$ cat src/rtl/lsu_dmem_ctrl.sv
// Load/store initiator between the MEM stage and a word-wide dmem.
// Every dmem access is a whole 32-bit word. Byte extraction, sign/zero extension and
// read-modify-write merging are done here. Accesses that straddle a word boundary are
// split into two word accesses.
module lsu_dmem_ctrl #(
  parameter int unsigned DMEM_DEPTH      = 1024,
  parameter int unsigned DMEM_ADDR_WIDTH = 10
) (
  input  logic                       clk,
  input  logic                       reset_b,
  input  logic                       req_valid,
  output logic                       req_ready,
  input  logic                       req_we,
  input  logic [31:0]                req_addr,
  input  logic [1:0]                 req_size,
  input  logic                       req_unsigned,
  input  logic [31:0]                req_wdata,
  output logic                       resp_valid,
  output logic [31:0]                resp_rdata,
  output logic                       resp_err,
  output logic [DMEM_ADDR_WIDTH-1:0] mem_addr,
  output logic [31:0]                mem_din,
  output logic                       mem_read,
  output logic                       mem_write,
  output logic [1:0]                 mem_size,
  output logic                       mem_notsigned,
  input  logic [31:0]                mem_dout
);

  typedef enum logic [2:0] {IDLE, RD0, RD1, WR0, WR1, DONE} state_t;

  localparam logic [DMEM_ADDR_WIDTH-1:0] LAST_W = DMEM_ADDR_WIDTH'(DMEM_DEPTH - 1);

  state_t                     state_q;
  logic                       we_q, uns_q, span_q;
  logic [1:0]                 size_q, off_q;
  logic [DMEM_ADDR_WIDTH-1:0] w_q, w_next;
  logic [31:0]                wdata_q, word0_q, word1_q;

  logic [DMEM_ADDR_WIDTH-1:0] req_w;
  logic [2:0]                 req_nbytes;
  logic                       req_span;
  logic [63:0]                old64, merged;
  logic [31:0]                ld_data;
  logic                       unused_addr_bits;

  // Shift the addressed bytes down to bit 0, then sign- or zero-extend.
  function automatic logic [31:0] load_ext(input logic [63:0] d64, input logic [1:0] off,
                                           input logic [1:0] size, input logic uns);
    logic [31:0] d;
    d = d64[{off, 3'b000} +: 32];
    case (size)
      2'b00:   load_ext = uns ? {24'b0, d[7:0]}   : {{24{d[7]}}, d[7:0]};
      2'b01:   load_ext = uns ? {16'b0, d[15:0]}  : {{16{d[15]}}, d[15:0]};
      default: load_ext = d;
    endcase
  endfunction

  // Replace the addressed bytes of an 8-byte window with the right-justified store data.
  function automatic logic [63:0] store_merge(input logic [63:0] old, input logic [31:0] wd,
                                              input logic [1:0] off, input logic [1:0] size);
    logic [7:0]  bm;
    logic [31:0] wm;
    logic [63:0] m;
    case (size)
      2'b00:   begin bm = 8'h01; wm = 32'h0000_00FF; end
      2'b01:   begin bm = 8'h03; wm = 32'h0000_FFFF; end
      default: begin bm = 8'h0F; wm = '1;            end
    endcase
    bm = bm << off;
    for (int unsigned i = 0; i < 8; i++) m[i*8 +: 8] = {8{bm[i]}};
    store_merge = (old & ~m) | ({32'b0, wd & wm} << {off, 3'b000});
  endfunction

  assign req_w            = req_addr[DMEM_ADDR_WIDTH+1:2];
  assign req_nbytes       = (req_size == 2'b00) ? 3'd1 : (req_size == 2'b01) ? 3'd2 : 3'd4;
  assign req_span         = ({1'b0, req_addr[1:0]} + req_nbytes) > 3'd4;
  assign w_next           = (w_q == LAST_W) ? '0 : w_q + 1'b1;
  assign mem_size         = 2'b10;
  assign mem_notsigned    = 1'b0;
  assign unused_addr_bits = ^{req_addr[31:DMEM_ADDR_WIDTH+2]};

  // The 64-bit window being worked on: in RD0/RD1 the word arriving from dmem is folded in
  // before it is registered, so extraction and merge results can be loaded into the
  // registered outputs on the same edge.
  always_comb begin
    old64 = {word1_q, word0_q};
    case (state_q)
      RD0:     old64 = {32'b0, mem_dout};
      RD1:     old64 = {mem_dout, word0_q};
      default: ;
    endcase
    merged  = store_merge(old64, wdata_q, off_q, size_q);
    ld_data = load_ext(old64, off_q, size_q, uns_q);
  end

  // Access sequencer with registered request/response and dmem outputs.
  always_ff @(posedge clk or negedge reset_b) begin
    if (!reset_b) begin
      state_q    <= IDLE;
      req_ready  <= 1'b1;
      resp_valid <= 1'b0;
      resp_err   <= 1'b0;
      resp_rdata <= '0;
      mem_read   <= 1'b0;
      mem_write  <= 1'b0;
      mem_addr   <= '0;
      mem_din    <= '0;
      we_q       <= 1'b0;
      uns_q      <= 1'b0;
      span_q     <= 1'b0;
      size_q     <= '0;
      off_q      <= '0;
      w_q        <= '0;
      wdata_q    <= '0;
      word0_q    <= '0;
      word1_q    <= '0;
    end else begin
      case (state_q)
        IDLE: begin
          if (req_valid && req_ready) begin
            we_q      <= req_we;
            uns_q     <= req_unsigned;
            size_q    <= req_size;
            off_q     <= req_addr[1:0];
            w_q       <= req_w;
            wdata_q   <= req_wdata;
            span_q    <= req_span;
            word0_q   <= '0;
            word1_q   <= '0;
            req_ready <= 1'b0;
            if (req_size == 2'b11) begin
              state_q    <= DONE;
              resp_valid <= 1'b1;
              resp_err   <= 1'b1;
              resp_rdata <= '0;
            end else if (req_we && req_size == 2'b10 && req_addr[1:0] == 2'b00) begin
              // Aligned full-word store needs no old data: merge of zeros is wdata itself.
              state_q   <= WR0;
              mem_write <= 1'b1;
              mem_addr  <= req_w;
              mem_din   <= req_wdata;
            end else begin
              state_q  <= RD0;
              mem_read <= 1'b1;
              mem_addr <= req_w;
            end
          end
        end
        RD0: begin
          word0_q <= mem_dout;
          if (span_q) begin
            state_q  <= RD1;
            mem_addr <= w_next;
          end else if (!we_q) begin
            state_q    <= DONE;
            mem_read   <= 1'b0;
            mem_addr   <= '0;
            resp_valid <= 1'b1;
            resp_rdata <= ld_data;
          end else begin
            state_q   <= WR0;
            mem_read  <= 1'b0;
            mem_write <= 1'b1;
            mem_addr  <= w_q;
            mem_din   <= merged[31:0];
          end
        end
        RD1: begin
          word1_q  <= mem_dout;
          mem_read <= 1'b0;
          if (!we_q) begin
            state_q    <= DONE;
            mem_addr   <= '0;
            resp_valid <= 1'b1;
            resp_rdata <= ld_data;
          end else begin
            state_q   <= WR0;
            mem_write <= 1'b1;
            mem_addr  <= w_q;
            mem_din   <= merged[31:0];
          end
        end
        WR0: begin
          if (span_q) begin
            state_q  <= WR1;
            mem_addr <= w_next;
            mem_din  <= merged[63:32];
          end else begin
            state_q    <= DONE;
            mem_write  <= 1'b0;
            mem_addr   <= '0;
            mem_din    <= '0;
            resp_valid <= 1'b1;
            resp_rdata <= '0;
          end
        end
        WR1: begin
          state_q    <= DONE;
          mem_write  <= 1'b0;
          mem_addr   <= '0;
          mem_din    <= '0;
          resp_valid <= 1'b1;
          resp_rdata <= '0;
        end
        DONE: begin
          state_q    <= IDLE;
          resp_valid <= 1'b0;
          resp_err   <= 1'b0;
          resp_rdata <= '0;
          req_ready  <= 1'b1;
        end
        default: state_q <= IDLE;
      endcase
    end
  end

endmodule

$ cat config.mk
export PLATFORM = asap7
export DESIGN_NAME = lsu_dmem_ctrl
export DESIGN_NICKNAME = d
export VERILOG_FILES = /design/src/rtl/lsu_dmem_ctrl.sv
export SDC_FILE = /design/constraint.sdc
export NUM_CORES = 1
export LEC_CHECK = 0
export BUFFER_PORTS_ARGS = -buffer_cell BUFx2_ASAP7_75t_R
export CAP_MARGIN = 15
export CORE_AREA = 1 1 26.3 26.5
export CORNER = TC
export CTS_CLUSTER_SIZE = 12
export DETAILED_ROUTE_END_ITERATION = 8
export DIE_AREA = 0 0 27.3 27.5
export GPL_ROUTABILITY_DRIVEN = 0
export HOLD_SLACK_MARGIN = 2.0
export PLACE_DENSITY_LB_ADDON = 0.05
export SYNTH_ARGS = -nofsm -noshare
export SYNTH_HDL_FRONTEND = slang
export SYNTH_SLANG_ARGS = --single-unit
$ cat constraint.sdc
# times in ps, capacitances in fF
create_clock -name clk -period 880 [get_ports clk]
set_clock_uncertainty 15 [all_clocks]
set_input_delay 88 -clock clk [delete_from_list [all_inputs] [get_ports clk]]
set_output_delay 88 -clock clk [all_outputs]
set_load 10 [all_outputs]
==> impl_metrics.prom, run 1 <==
# TYPE chip_impl_metric gauge
chip_impl_metric{name="routed_via_density",unit=""} 8.22
chip_impl_metric{name="wl_m4",unit="um"} 549
chip_impl_metric{name="post-route-min-period",unit="ps"} 608
chip_impl_metric{name="synth_seq_area_share",unit="%"} 39.1
chip_impl_metric{name="die_y",unit="um"} 27.5
chip_impl_info{name="timing_worst_setup_path_type",value="reg2reg"} 1
chip_impl_metric{name="post-route-drc-count",unit=""} 0
chip_impl_metric{name="postRouteAntennaNets",unit=""} 0
chip_impl_metric{name="fin_crit_share",unit="%"} 69.1
chip_impl_metric{name="portion_of_total_power_attributed_to_sequential_cells",unit="%"} 22.3
chip_impl_metric{name="grt_max_degree",unit=""} 97
chip_impl_info{name="crit_slowest_cell",value="DFFASRHQNx1"} 1
chip_impl_metric{name="fraction_of_layout_cells_with_a_size_suffix_above_1",unit="%"} 30.1
chip_impl_metric{name="finalHoldViolations",unit=""} 0
chip_impl_metric{name="route.m3.wl",unit="um"} 3420
chip_impl_metric{name="post_detailed_route_wirelength_per_cell",unit="um"} 3.68
chip_impl_metric{name="maxClockFrequency",unit="MHz"} 1640
chip_impl_metric{name="dp_hpwl",unit="um"} 5080
chip_impl_metric{name="switching_share",unit="%"} 49.2
chip_impl_metric{name="netSwitchingPower",unit="mW"} 1.12
chip_impl_metric{name="cp_data_arrival_time",unit="ps"} 656
chip_impl_metric{name="finalNetCount",unit=""} 1765
chip_impl_metric{name="number_of_buffers_added_by_the_clock_tree_synthesis_step",unit=""} 17
chip_impl_info{name="min_path_type",value="in2reg"} 1
chip_impl_metric{name="layout.cell_area.non_filler",unit="um2"} 215
chip_impl_metric{name="path_buf_inv",unit=""} 2
chip_impl_metric{name="cts.reportedPaths.clkPinSlew",unit="ps"} 16
chip_impl_metric{name="core-area",unit="um2"} 641
chip_impl_metric{name="number_of_clock_sinks_seen_by_cts",unit=""} 195
chip_impl_metric{name="critPathMaxStageDelay",unit="ps"} 126
chip_impl_metric{name="timing_worst_slew_pin_value",unit="ps"} 300
chip_impl_metric{name="filler_cell_count",unit=""} 3260
chip_impl_metric{name="grt.total_usage",unit="%"} 11.1
chip_impl_info{name="unrepaired_setup_endpoints_after_global_routing",value="false"} 1
chip_impl_info{name="setup.worst_path.end_class",value="flip-flop"} 1
chip_impl_info{name="critPathTopFamily",value="simple AND/OR/NAND/NOR gates"} 1
chip_impl_metric{name="fin_max_slew_vios",unit=""} 0
chip_impl_metric{name="pwr_cell_area",unit="mW/mm2"} 10600
chip_impl_metric{name="post_synth_and_or_nand_nor_area_fraction",unit="%"} 16.4
chip_impl_metric{name="place_worst_setup_slack",unit="ps"} 291
chip_impl_metric{name="clkPwrFrac",unit="%"} 11.8
chip_impl_metric{name="holdPathStages",unit=""} 2
chip_impl_metric{name="rr_worst_depth",unit=""} 7
chip_impl_info{name="synth_comb_area_leader",value="compound AO/OA/AOI/OAI gates"} 1
chip_impl_metric{name="dpl-instance-area",unit="um2"} 208
chip_impl_metric{name="crit_cells",unit=""} 7
chip_impl_metric{name="netlist_instances",unit=""} 1386
chip_impl_metric{name="cts-root-to-sink-buffers",unit=""} 2
chip_impl_info{name="crit_path_frequent_cell",value="OR3x2"} 1
chip_impl_info{name="netlist_top_cells_count",value="DFFASRHQNx1, INVx1, AO21x1, BUFx2, AND2x2"} 1
chip_impl_metric{name="syn-cell-area",unit="um2"} 189
chip_impl_metric{name="totalNegativeSetupSlack",unit="ps"} 0
chip_impl_metric{name="post_synth_num_cell_types",unit=""} 49
chip_impl_metric{name="global_route.overflow_total",unit=""} 0
chip_impl_info{name="tritoncts_clock_tree",value="done"} 1
chip_impl_metric{name="pwr-share-comb",unit="%"} 65.9
chip_impl_metric{name="m2_wire_length",unit="um"} 2880
chip_impl_metric{name="synth-adder-area-share",unit="%"} 0.0694
chip_impl_metric{name="first_pass_iteration_count_of_the_detailed_router",unit=""} 4
chip_impl_info{name="outcome",value="finished, final reports clean"} 1
chip_impl_metric{name="die_area",unit="um2"} 751
chip_impl_info{name="synth_largest_area_cell",value="DFFASRHQNx1"} 1
chip_impl_metric{name="crit_path_max_fanout",unit=""} 33
chip_impl_metric{name="final_report_setup_violation_count",unit=""} 0
chip_impl_metric{name="insertion_delay",unit="ps"} 85
chip_impl_metric{name="areaGrowthSynthToFinish",unit="%"} 13.8
chip_impl_info{name="timing.critical_path.cells",value="BUFx3 > INVx1 > OR3x2 > NAND2x1 > AND5x1 > OR3x2 > AO221x1"} 1
chip_impl_metric{name="global_route_wire_length_before_repair",unit="um"} 9610
chip_impl_metric{name="p_int",unit="mW"} 1.16
chip_impl_metric{name="cts-htree-levels",unit=""} 4
chip_impl_info{name="dominantRegCellSynth",value="DFFASRHQNx1"} 1
chip_impl_metric{name="maxSlewHeadroom",unit="%"} 6.33
chip_impl_metric{name="power.ir.vdd_worst",unit="uV"} 2460
chip_impl_metric{name="power.leakage",unit="nW"} 142
chip_impl_metric{name="synth_compound_gate_area_share",unit="%"} 34.1
chip_impl_metric{name="share_of_the_synthesized_area_in_the_top_cell_type",unit="%"} 39.1
chip_impl_metric{name="combined_area_of_the_multi_input_logic_cells",unit="um2"} 96.8
chip_impl_metric{name="io_pins",unit=""} 185
chip_impl_metric{name="synth-xor-area-share",unit="%"} 0.602
chip_impl_metric{name="placement.io_buffers",unit=""} 161
chip_impl_info{name="worstSetupStartpointType",value="flip-flop"} 1
chip_impl_info{name="synth_most_common_cell",value="DFFASRHQNx1"} 1
chip_impl_metric{name="postRouteWirelength",unit="um"} 7020
chip_impl_metric{name="cp_data_required_time",unit="ps"} 928
chip_impl_metric{name="postSynth.asyncResetShare",unit="%"} 100
chip_impl_metric{name="final_critical_path_setup_slack",unit="ps"} 272
chip_impl_metric{name="dr.first_iter.drc_count",unit=""} 562
chip_impl_info{name="cts_root_buf",value="BUFx8"} 1
chip_impl_metric{name="max_cap_viol",unit=""} 0
chip_impl_metric{name="chipWidth",unit="um"} 27.3
chip_impl_metric{name="syn_area_per_cell",unit="um2"} 0.136
chip_impl_metric{name="ys_warn_count",unit=""} 1
chip_impl_metric{name="antennaDiodeCount",unit=""} 0
chip_impl_metric{name="placementRows",unit=""} 94
chip_impl_info{name="synth_top_cells_by_area",value="DFFASRHQNx1, AO21x1, AO32x1"} 1
chip_impl_metric{name="register_area",unit="um2"} 73.9
chip_impl_metric{name="synth-seq-cells",unit=""} 195
chip_impl_metric{name="initial_core_util",unit="%"} 29.5
chip_impl_metric{name="route.vias.total",unit=""} 15677
chip_impl_metric{name="grt_pass1_vias",unit=""} 13187
[metrics by stage]
stage	cells	util, %	power (mW)	hold WS [ps]
after global placement	1878	32.4	2.01	42.2
after global routing	1908	33.5	2.36	4.83
after floorplan	1582	-	1.75	40.1
final	1908	33.5	2.28	10.2
after CTS	1908	33.5	2.28	3.52
after detailed placement	1878	32.4	2.01	43.1
[layer usage]
metal / global-route usage (%) / up-vias / share of wire (%)
M7: 0 / - / 0.028
M1: - / 5342 / -
M6: 0 / 4 / 0
M3: 22.1 / 926 / 49
M5: 2.41 / 2 / 2.5
M4: 3.29 / 136 / 7.8
M2: 26.4 / 9267 / 41
[registers in the layout, summed over array words and instances (netlist names), 2 cells and up]
signal / cells
mem_din: 32
resp_rdata: 32
wdata_q: 32
word0_q: 32
word1_q: 32
mem_addr: 10
w_q: 10
state_q: 3
off_q: 2
size_q: 2
[worst paths after layout]
| kind | slack [ps] | start | endpoint |
|---|---|---|---|
| max | 272 | state_q[1] | resp_rdata[19] |
| min | 10 | req_addr[4] | w_q[2] |
| max reg2reg | 272 | state_q[1] | resp_rdata[19] |
| min reg2reg | 42 | resp_rdata[6] | resp_rdata[6] |
| max in group asynchronous | 658 | reset_b | mem_din[12] |
| min in group asynchronous | 16 | reset_b | resp_rdata[9] |
[layout make-up]
class	count	share of cell area, %
tap	236	3.20
inverter	184	3.77
clock inverter	2	0.0746
timing repair buffer	183	6.42
multi-input combinational	883	45.0
sequential	195	34.4
tie	198	4.03
clock buffer	27	3.15
[what timing repair did]
item | 4_1_cts | 5_1_grt
hold buffers | 1 | 0
endpoints found under the hold margin | 1 | 0
resized for setup | 0 | 0
setup buffers | 0 | 0
[power groups by stage]
stage / Clock [mW] / Sequential (mW) / Combinational, mW
after global routing: 0.281 / 0.515 / 1.56
after CTS: 0.273 / 0.509 / 1.50
after floorplan: 0 / 0.488 / 1.27
after detailed placement: 0 / 0.514 / 1.50
after global placement: 0 / 0.514 / 1.50
final: 0.268 / 0.508 / 1.50
[cell usage in the layout, fill, tap and decap left out, types with 19 or more instances in the layout]
master,netlist,layout
AO32x1,73,73
INVx1,183,181
AND4x1,25,25
NOR2x1,80,80
OA22x2,31,31
BUFx2,96,165
AOI21x1,37,37
OA211x2,52,52
AND2x2,85,85
NAND2x1,50,50
OA21x2,54,54
AO21x1,146,146
AND3x1,23,23
BUFx3,14,19
AO221x1,47,47
TIEHIx1,1,196
DFFASRHQNx1,195,195
OR3x1,31,31
[logic make-up (layout without fill, tap and decap cells)]
group	Yosys count	after routing
other	2	198
DFF	195	195
adders and majority gates	1	1
AOI/OAI and AO/OA	537	537
and+or+nand+nor	338	338
xor gates and xnor gates	7	7
buffers and inverters	306	396
(Power assumes the default switching activity.)
==> run 2: changes to the inputs <==
clock period = 490 ps   (was 880 ps; I/O delays follow)
==> impl_metrics.prom, run 2 (same netlist as run 1, synthesis figures left out) <==
# TYPE chip_impl_metric gauge
chip_impl_info{name="outcome",value="finished, final reports clean"} 1
chip_impl_metric{name="cts-htree-levels",unit=""} 4
chip_impl_metric{name="global_route_wire_length_before_repair",unit="um"} 9920
chip_impl_metric{name="grt.total_usage",unit="%"} 11.4
chip_impl_info{name="layout_commonest_cell",value="BUFx2"} 1
chip_impl_metric{name="m2_wire_length",unit="um"} 3020
chip_impl_metric{name="power.leakage",unit="nW"} 159
chip_impl_metric{name="cts.reportedPaths.clkPinSlew",unit="ps"} 16
chip_impl_metric{name="final_report_setup_violation_count",unit=""} 0
chip_impl_info{name="whs_endpoint",value="word0_q[22]"} 1
chip_impl_metric{name="first_pass_iteration_count_of_the_detailed_router",unit=""} 4
chip_impl_metric{name="initial_core_util",unit="%"} 29.5
chip_impl_metric{name="postRouteAntennaNets",unit=""} 0
chip_impl_metric{name="dpl-instance-area",unit="um2"} 211
chip_impl_metric{name="totalNegativeSetupSlack",unit="ps"} 0
chip_impl_metric{name="max_cap_viol",unit=""} 0
chip_impl_metric{name="finalNetCount",unit=""} 1969
chip_impl_metric{name="report.power.total",unit="mW"} 4.19
chip_impl_metric{name="route.vias.total",unit=""} 16597
chip_impl_metric{name="post-cts-setup-buffers",unit=""} 0
chip_impl_info{name="timing_worst_setup_path_type",value="reg2reg"} 1
chip_impl_info{name="highest_layer",value="M5"} 1
chip_impl_metric{name="grt_max_degree",unit=""} 81
chip_impl_info{name="setup.worst_path.end_class",value="flip-flop"} 1
chip_impl_metric{name="die_area",unit="um2"} 751
chip_impl_metric{name="cts-resized-gates",unit=""} 0
chip_impl_metric{name="global_route.overflow_total",unit=""} 0
chip_impl_metric{name="number_of_clock_sinks_seen_by_cts",unit=""} 195
chip_impl_metric{name="dp_hpwl",unit="um"} 5300
chip_impl_metric{name="fin_max_slew_vios",unit=""} 0
chip_impl_metric{name="core-area",unit="um2"} 641
chip_impl_metric{name="io_pins",unit=""} 185
chip_impl_metric{name="insertion_delay",unit="ps"} 86
chip_impl_info{name="tritoncts_clock_tree",value="done"} 1
chip_impl_metric{name="maxSlewHeadroom",unit="%"} 34.6
chip_impl_metric{name="holdPathStages",unit=""} 4
chip_impl_metric{name="fraction_of_layout_cells_with_a_size_suffix_above_1",unit="%"} 37.8
chip_impl_metric{name="chipWidth",unit="um"} 27.3
chip_impl_info{name="min_path_type",value="in2reg"} 1
chip_impl_metric{name="pwr_cell_area",unit="mW/mm2"} 18100
chip_impl_metric{name="rr_worst_depth",unit=""} 7
chip_impl_metric{name="fin_hold_ws",unit="ps"} 7.33
chip_impl_metric{name="antennaDiodeCount",unit=""} 0
chip_impl_metric{name="placement.io_buffers",unit=""} 161
chip_impl_metric{name="post-route-min-period",unit="ps"} 429
chip_impl_metric{name="cp_data_required_time",unit="ps"} 539
chip_impl_metric{name="routed_via_density",unit=""} 7.85
chip_impl_metric{name="fin_crit_share",unit="%"} 87.6
chip_impl_metric{name="die_y",unit="um"} 27.5
chip_impl_metric{name="post_detailed_route_wirelength_per_cell",unit="um"} 3.41
chip_impl_info{name="worstReg2RegStart",value="state_q[1]"} 1
chip_impl_info{name="unrepaired_setup_endpoints_after_global_routing",value="false"} 1
chip_impl_info{name="cts_root_buf",value="BUFx8"} 1
chip_impl_metric{name="grt_pass1_vias",unit=""} 14291
chip_impl_metric{name="route.m3.wl",unit="um"} 3580
chip_impl_metric{name="timing.reg2reg.setup_slack",unit="ps"} 61
chip_impl_metric{name="placementRows",unit=""} 94
chip_impl_metric{name="areaGrowthSynthToFinish",unit="%"} 22.2
chip_impl_metric{name="crit_path_max_fanout",unit=""} 39
chip_impl_metric{name="postRouteWirelength",unit="um"} 7220
chip_impl_info{name="worstSetupStartpointType",value="flip-flop"} 1
chip_impl_metric{name="layout.cell_area.non_filler",unit="um2"} 231
chip_impl_info{name="hold_path.startpoint",value="mem_dout[22]"} 1
chip_impl_metric{name="dr.first_iter.drc_count",unit=""} 477
chip_impl_metric{name="maxClockFrequency",unit="MHz"} 2330
chip_impl_metric{name="finalHoldViolations",unit=""} 0
chip_impl_metric{name="cts-root-to-sink-buffers",unit=""} 2
chip_impl_metric{name="cts_hold_repair.buffers",unit=""} 173
chip_impl_metric{name="cp_data_arrival_time",unit="ps"} 479
chip_impl_info{name="final_cell_mix",value="BUFx2, TIEHIx1, DFFASRHQNx1"} 1
chip_impl_metric{name="post-route-drc-count",unit=""} 0
chip_impl_metric{name="wl_m4",unit="um"} 492
chip_impl_metric{name="timing_worst_slew_pin_value",unit="ps"} 209
chip_impl_metric{name="power.ir.vdd_worst",unit="uV"} 4300
chip_impl_metric{name="number_of_buffers_added_by_the_clock_tree_synthesis_step",unit=""} 17
chip_impl_metric{name="post-route-util",unit="%"} 36.0
chip_impl_info{name="regToRegEndpoint",value="mem_din[19]"} 1
run 2: worst max-delay path by stage:
stage                    start       endpoint
finish              state_q[1]    mem_din[19]
global route        state_q[1]    mem_din[19]
CTS                 state_q[1]    mem_din[19]
detailed placement  state_q[1]  resp_rdata[9]
global placement    state_q[1]    mem_din[19]
floorplan           state_q[1]    mem_din[22]
run 2: area by class of cell:
class | instances | area, um2
Tie cell | 198 | 8.66
Clock buffer | 22 | 6.01
Sequential cell | 195 | 73.9
Clock inverter | 10 | 0.904
Fill cell | 3371 | 410
Tap cell | 236 | 6.88
Timing Repair Buffer | 387 | 29.7
Multi-Input combinational cell | 883 | 96.8
Inverter | 184 | 8.11
run 2: metrics by stage:
step	setup WS [ps]	std cells
after floorplan	155	1582
after global placement	71.8	1908
after detailed placement	70.2	1908
after CTS	67.1	2113
after global routing	48.1	2115
final	60.5	2115
run 2: critical path, stage by stage (launching register included):
cell and delay, ps:
DFFASRHQNx1 65, BUFx10 42, XOR2x2 61, AND3x1 64, OR3x1 27, BUFx3 43
AO221x1 43, OA22x2 23
run 2: metal layers:
layer / up-vias / GRT usage, %
M7: - / 0
M6: 0 / 0
M5: 0 / 1.88
M4: 127 / 2.92
M3: 917 / 23.1
M2: 9800 / 27.5
M1: 5753 / -
run 2: where the power goes:
part | internal (mW) | total, mW | switching, mW
Clock | 0.267 | 0.479 | 0.212
Combinational | 1.10 | 2.80 | 1.71
Sequential | 0.761 | 0.904 | 0.143
==> run 3: changes to the inputs <==
--- a/config.mk
+++ b/config.mk
@@ -16,3 +16,4 @@
 export HOLD_SLACK_MARGIN = 2.0
-export PLACE_DENSITY_LB_ADDON = 0.05
+export PLACE_DENSITY = 0.49
+export REMOVE_ABC_BUFFERS = 1
 export SYNTH_ARGS = -nofsm -noshare
==> constraint.sdc (replaced) <==
# times in ps, capacitances in fF
create_clock -name clk -period 490 [get_ports clk]
set_clock_uncertainty 15 [all_clocks]
set_input_delay 24.5 -clock clk [delete_from_list [all_inputs] [get_ports clk]]
set_output_delay 24.5 -clock clk [all_outputs]
set_load 10 [all_outputs]
==> impl_metrics.prom, run 3 (same netlist as run 1, synthesis figures left out) <==
# TYPE chip_impl_metric gauge
chip_impl_info{name="outcome",value="finished, final reports clean"} 1
chip_impl_metric{name="pwr_cell_area",unit="mW/mm2"} 17700
chip_impl_metric{name="dpl-instance-area",unit="um2"} 212
chip_impl_metric{name="grt.total_usage",unit="%"} 11.0
chip_impl_metric{name="antennaDiodeCount",unit=""} 0
chip_impl_metric{name="finalHoldViolations",unit=""} 0
chip_impl_metric{name="insertion_delay",unit="ps"} 88
chip_impl_info{name="worstSetupStartpointType",value="flip-flop"} 1
chip_impl_metric{name="max_cap_viol",unit=""} 0
chip_impl_metric{name="routed_via_density",unit=""} 7.90
chip_impl_metric{name="power.ir.vdd_worst",unit="uV"} 6680
chip_impl_metric{name="final_report_setup_violation_count",unit=""} 0
chip_impl_metric{name="post-cts-setup-buffers",unit=""} 0
chip_impl_metric{name="post_detailed_route_wirelength_per_cell",unit="um"} 3.11
chip_impl_metric{name="rr_worst_depth",unit=""} 9
chip_impl_info{name="unrepaired_setup_endpoints_after_global_routing",value="false"} 1
chip_impl_metric{name="timing.reg2reg.setup_slack",unit="ps"} 46
chip_impl_metric{name="grt_max_degree",unit=""} 68
chip_impl_metric{name="cts-resized-gates",unit=""} 0
chip_impl_metric{name="cp_data_arrival_time",unit="ps"} 504
chip_impl_metric{name="cts-htree-levels",unit=""} 4
chip_impl_metric{name="power.leakage",unit="nW"} 169
chip_impl_metric{name="chipWidth",unit="um"} 27.3
chip_impl_info{name="min_path_type",value="in2async"} 1
chip_impl_metric{name="place_worst_setup_slack",unit="ps"} 69.7
chip_impl_metric{name="number_of_buffers_added_by_the_clock_tree_synthesis_step",unit=""} 17
chip_impl_metric{name="grt_pass1_vias",unit=""} 15462
chip_impl_info{name="timing_worst_setup_path_type",value="reg2reg"} 1
chip_impl_metric{name="final_critical_path_setup_slack",unit="ps"} 45.9
chip_impl_metric{name="initial_core_util",unit="%"} 29.5
chip_impl_metric{name="areaGrowthSynthToFinish",unit="%"} 27.2
chip_impl_metric{name="io_pins",unit=""} 185
chip_impl_info{name="final_cell_mix",value="BUFx2, TIEHIx1, DFFASRHQNx1"} 1
chip_impl_metric{name="filler_cell_count",unit=""} 3320
chip_impl_info{name="tritoncts_clock_tree",value="done"} 1
chip_impl_metric{name="postRouteAntennaNets",unit=""} 0
chip_impl_metric{name="fin_crit_share",unit="%"} 90.6
chip_impl_metric{name="die_area",unit="um2"} 751
chip_impl_metric{name="dp_hpwl",unit="um"} 4560
chip_impl_metric{name="global_route.overflow_total",unit=""} 0
chip_impl_metric{name="fin_hold_ws",unit="ps"} 4.52
chip_impl_metric{name="layout.cell_area.non_filler",unit="um2"} 241
chip_impl_metric{name="fraction_of_layout_cells_with_a_size_suffix_above_1",unit="%"} 41.5
chip_impl_metric{name="fin_max_slew_vios",unit=""} 0
chip_impl_metric{name="maxSlewHeadroom",unit="%"} 22.5
chip_impl_info{name="layout_commonest_cell",value="BUFx2"} 1
chip_impl_metric{name="finalNetCount",unit=""} 2088
chip_impl_metric{name="post-route-drc-count",unit=""} 0
chip_impl_metric{name="cp_data_required_time",unit="ps"} 550
chip_impl_info{name="regToRegEndpoint",value="mem_din[25]"} 1
chip_impl_info{name="worstReg2RegStart",value="state_q[2]"} 1
chip_impl_metric{name="placementRows",unit=""} 94
chip_impl_metric{name="global_route_wire_length_before_repair",unit="um"} 9810
chip_impl_metric{name="maxClockFrequency",unit="MHz"} 2250
chip_impl_metric{name="first_pass_iteration_count_of_the_detailed_router",unit=""} 4
chip_impl_metric{name="core-area",unit="um2"} 641
chip_impl_info{name="cts_root_buf",value="BUFx8"} 1
chip_impl_metric{name="postRouteWirelength",unit="um"} 6950
chip_impl_metric{name="dr.first_iter.drc_count",unit=""} 574
chip_impl_metric{name="cts-root-to-sink-buffers",unit=""} 2
chip_impl_metric{name="number_of_clock_sinks_seen_by_cts",unit=""} 195
chip_impl_info{name="setup.worst_path.end_class",value="flip-flop"} 1
chip_impl_metric{name="post-route-min-period",unit="ps"} 444
chip_impl_metric{name="crit_path_max_fanout",unit=""} 63
chip_impl_metric{name="cts.reportedPaths.clkPinSlew",unit="ps"} 15
chip_impl_metric{name="timing_worst_slew_pin_value",unit="ps"} 248
chip_impl_metric{name="placement.io_buffers",unit=""} 161
chip_impl_metric{name="route.vias.total",unit=""} 17653
chip_impl_metric{name="die_y",unit="um"} 27.5
==> run 3: worst max-delay path by stage <==
stage	startpoint	endpoint	slack (ps)	cells after the start
2_1_floorplan	state_q[2]	word1_q[10]	-470	4
3_3_place_gp	state_q[2]	mem_din[25]	70	9
3_5_place_dp	state_q[2]	mem_din[25]	70	9
4_1_cts	state_q[2]	mem_din[26]	62	9
5_1_grt	state_q[2]	mem_din[26]	45	9
6_report	state_q[2]	mem_din[25]	46	9
==> run 3: routing by layer <==
layer  routed length [um]  GRT usage, %
M4                    779          3.33
M6                      0             0
M7                      0             0
M2                   2630          25.9
M5                    181          2.48
M3                   3360          22.1
==> run 3: power breakdown <==
group          switching, mW  internal (mW)
registers              0.139          0.761
clock network          0.219          0.266
logic                   1.71           1.16
==> run 3: cell type report <==
class / count / area [um2] / area share (%)
multi-input cells: 883 / 96.8 / 40.2
flip-flops and latches: 195 / 73.9 / 30.7
repair buffers: 506 / 38.5 / 16.0
tie cells: 198 / 8.66 / 3.60
inverters: 184 / 8.11 / 3.37
well taps: 236 / 6.88 / 2.86
clock buffers: 21 / 5.86 / 2.44
clock inverters: 11 / 1.76 / 0.734
==> run 3: worst max-delay path, cell delays in order (launching register included) <==
cell         delay (ps)
DFFASRHQNx1          71
BUFx6f               39
AND3x4               57
OAI21x1              18
NAND3x2              17
BUFx3                34
OR3x1                39
BUFx3                37
AO221x1              43
OA22x2               27
==> run 3: repair_timing <==
item	in CTS	in global routing
hold buffers	284	7
endpoints found under the setup margin	0	0
endpoints found under the hold margin	243	8
==> run 3: through the flow <==
stage,setup TNS [ps],total power [mW],utilization [%],instances
CTS,0,4.23,37.4,2227
detailed placement,0,3.63,33.0,1911
global placement,0,3.63,33.0,1911
global route,0,4.38,37.5,2234
finish,0,4.25,37.5,2234
floorplan,-50225,3.01,-,1460
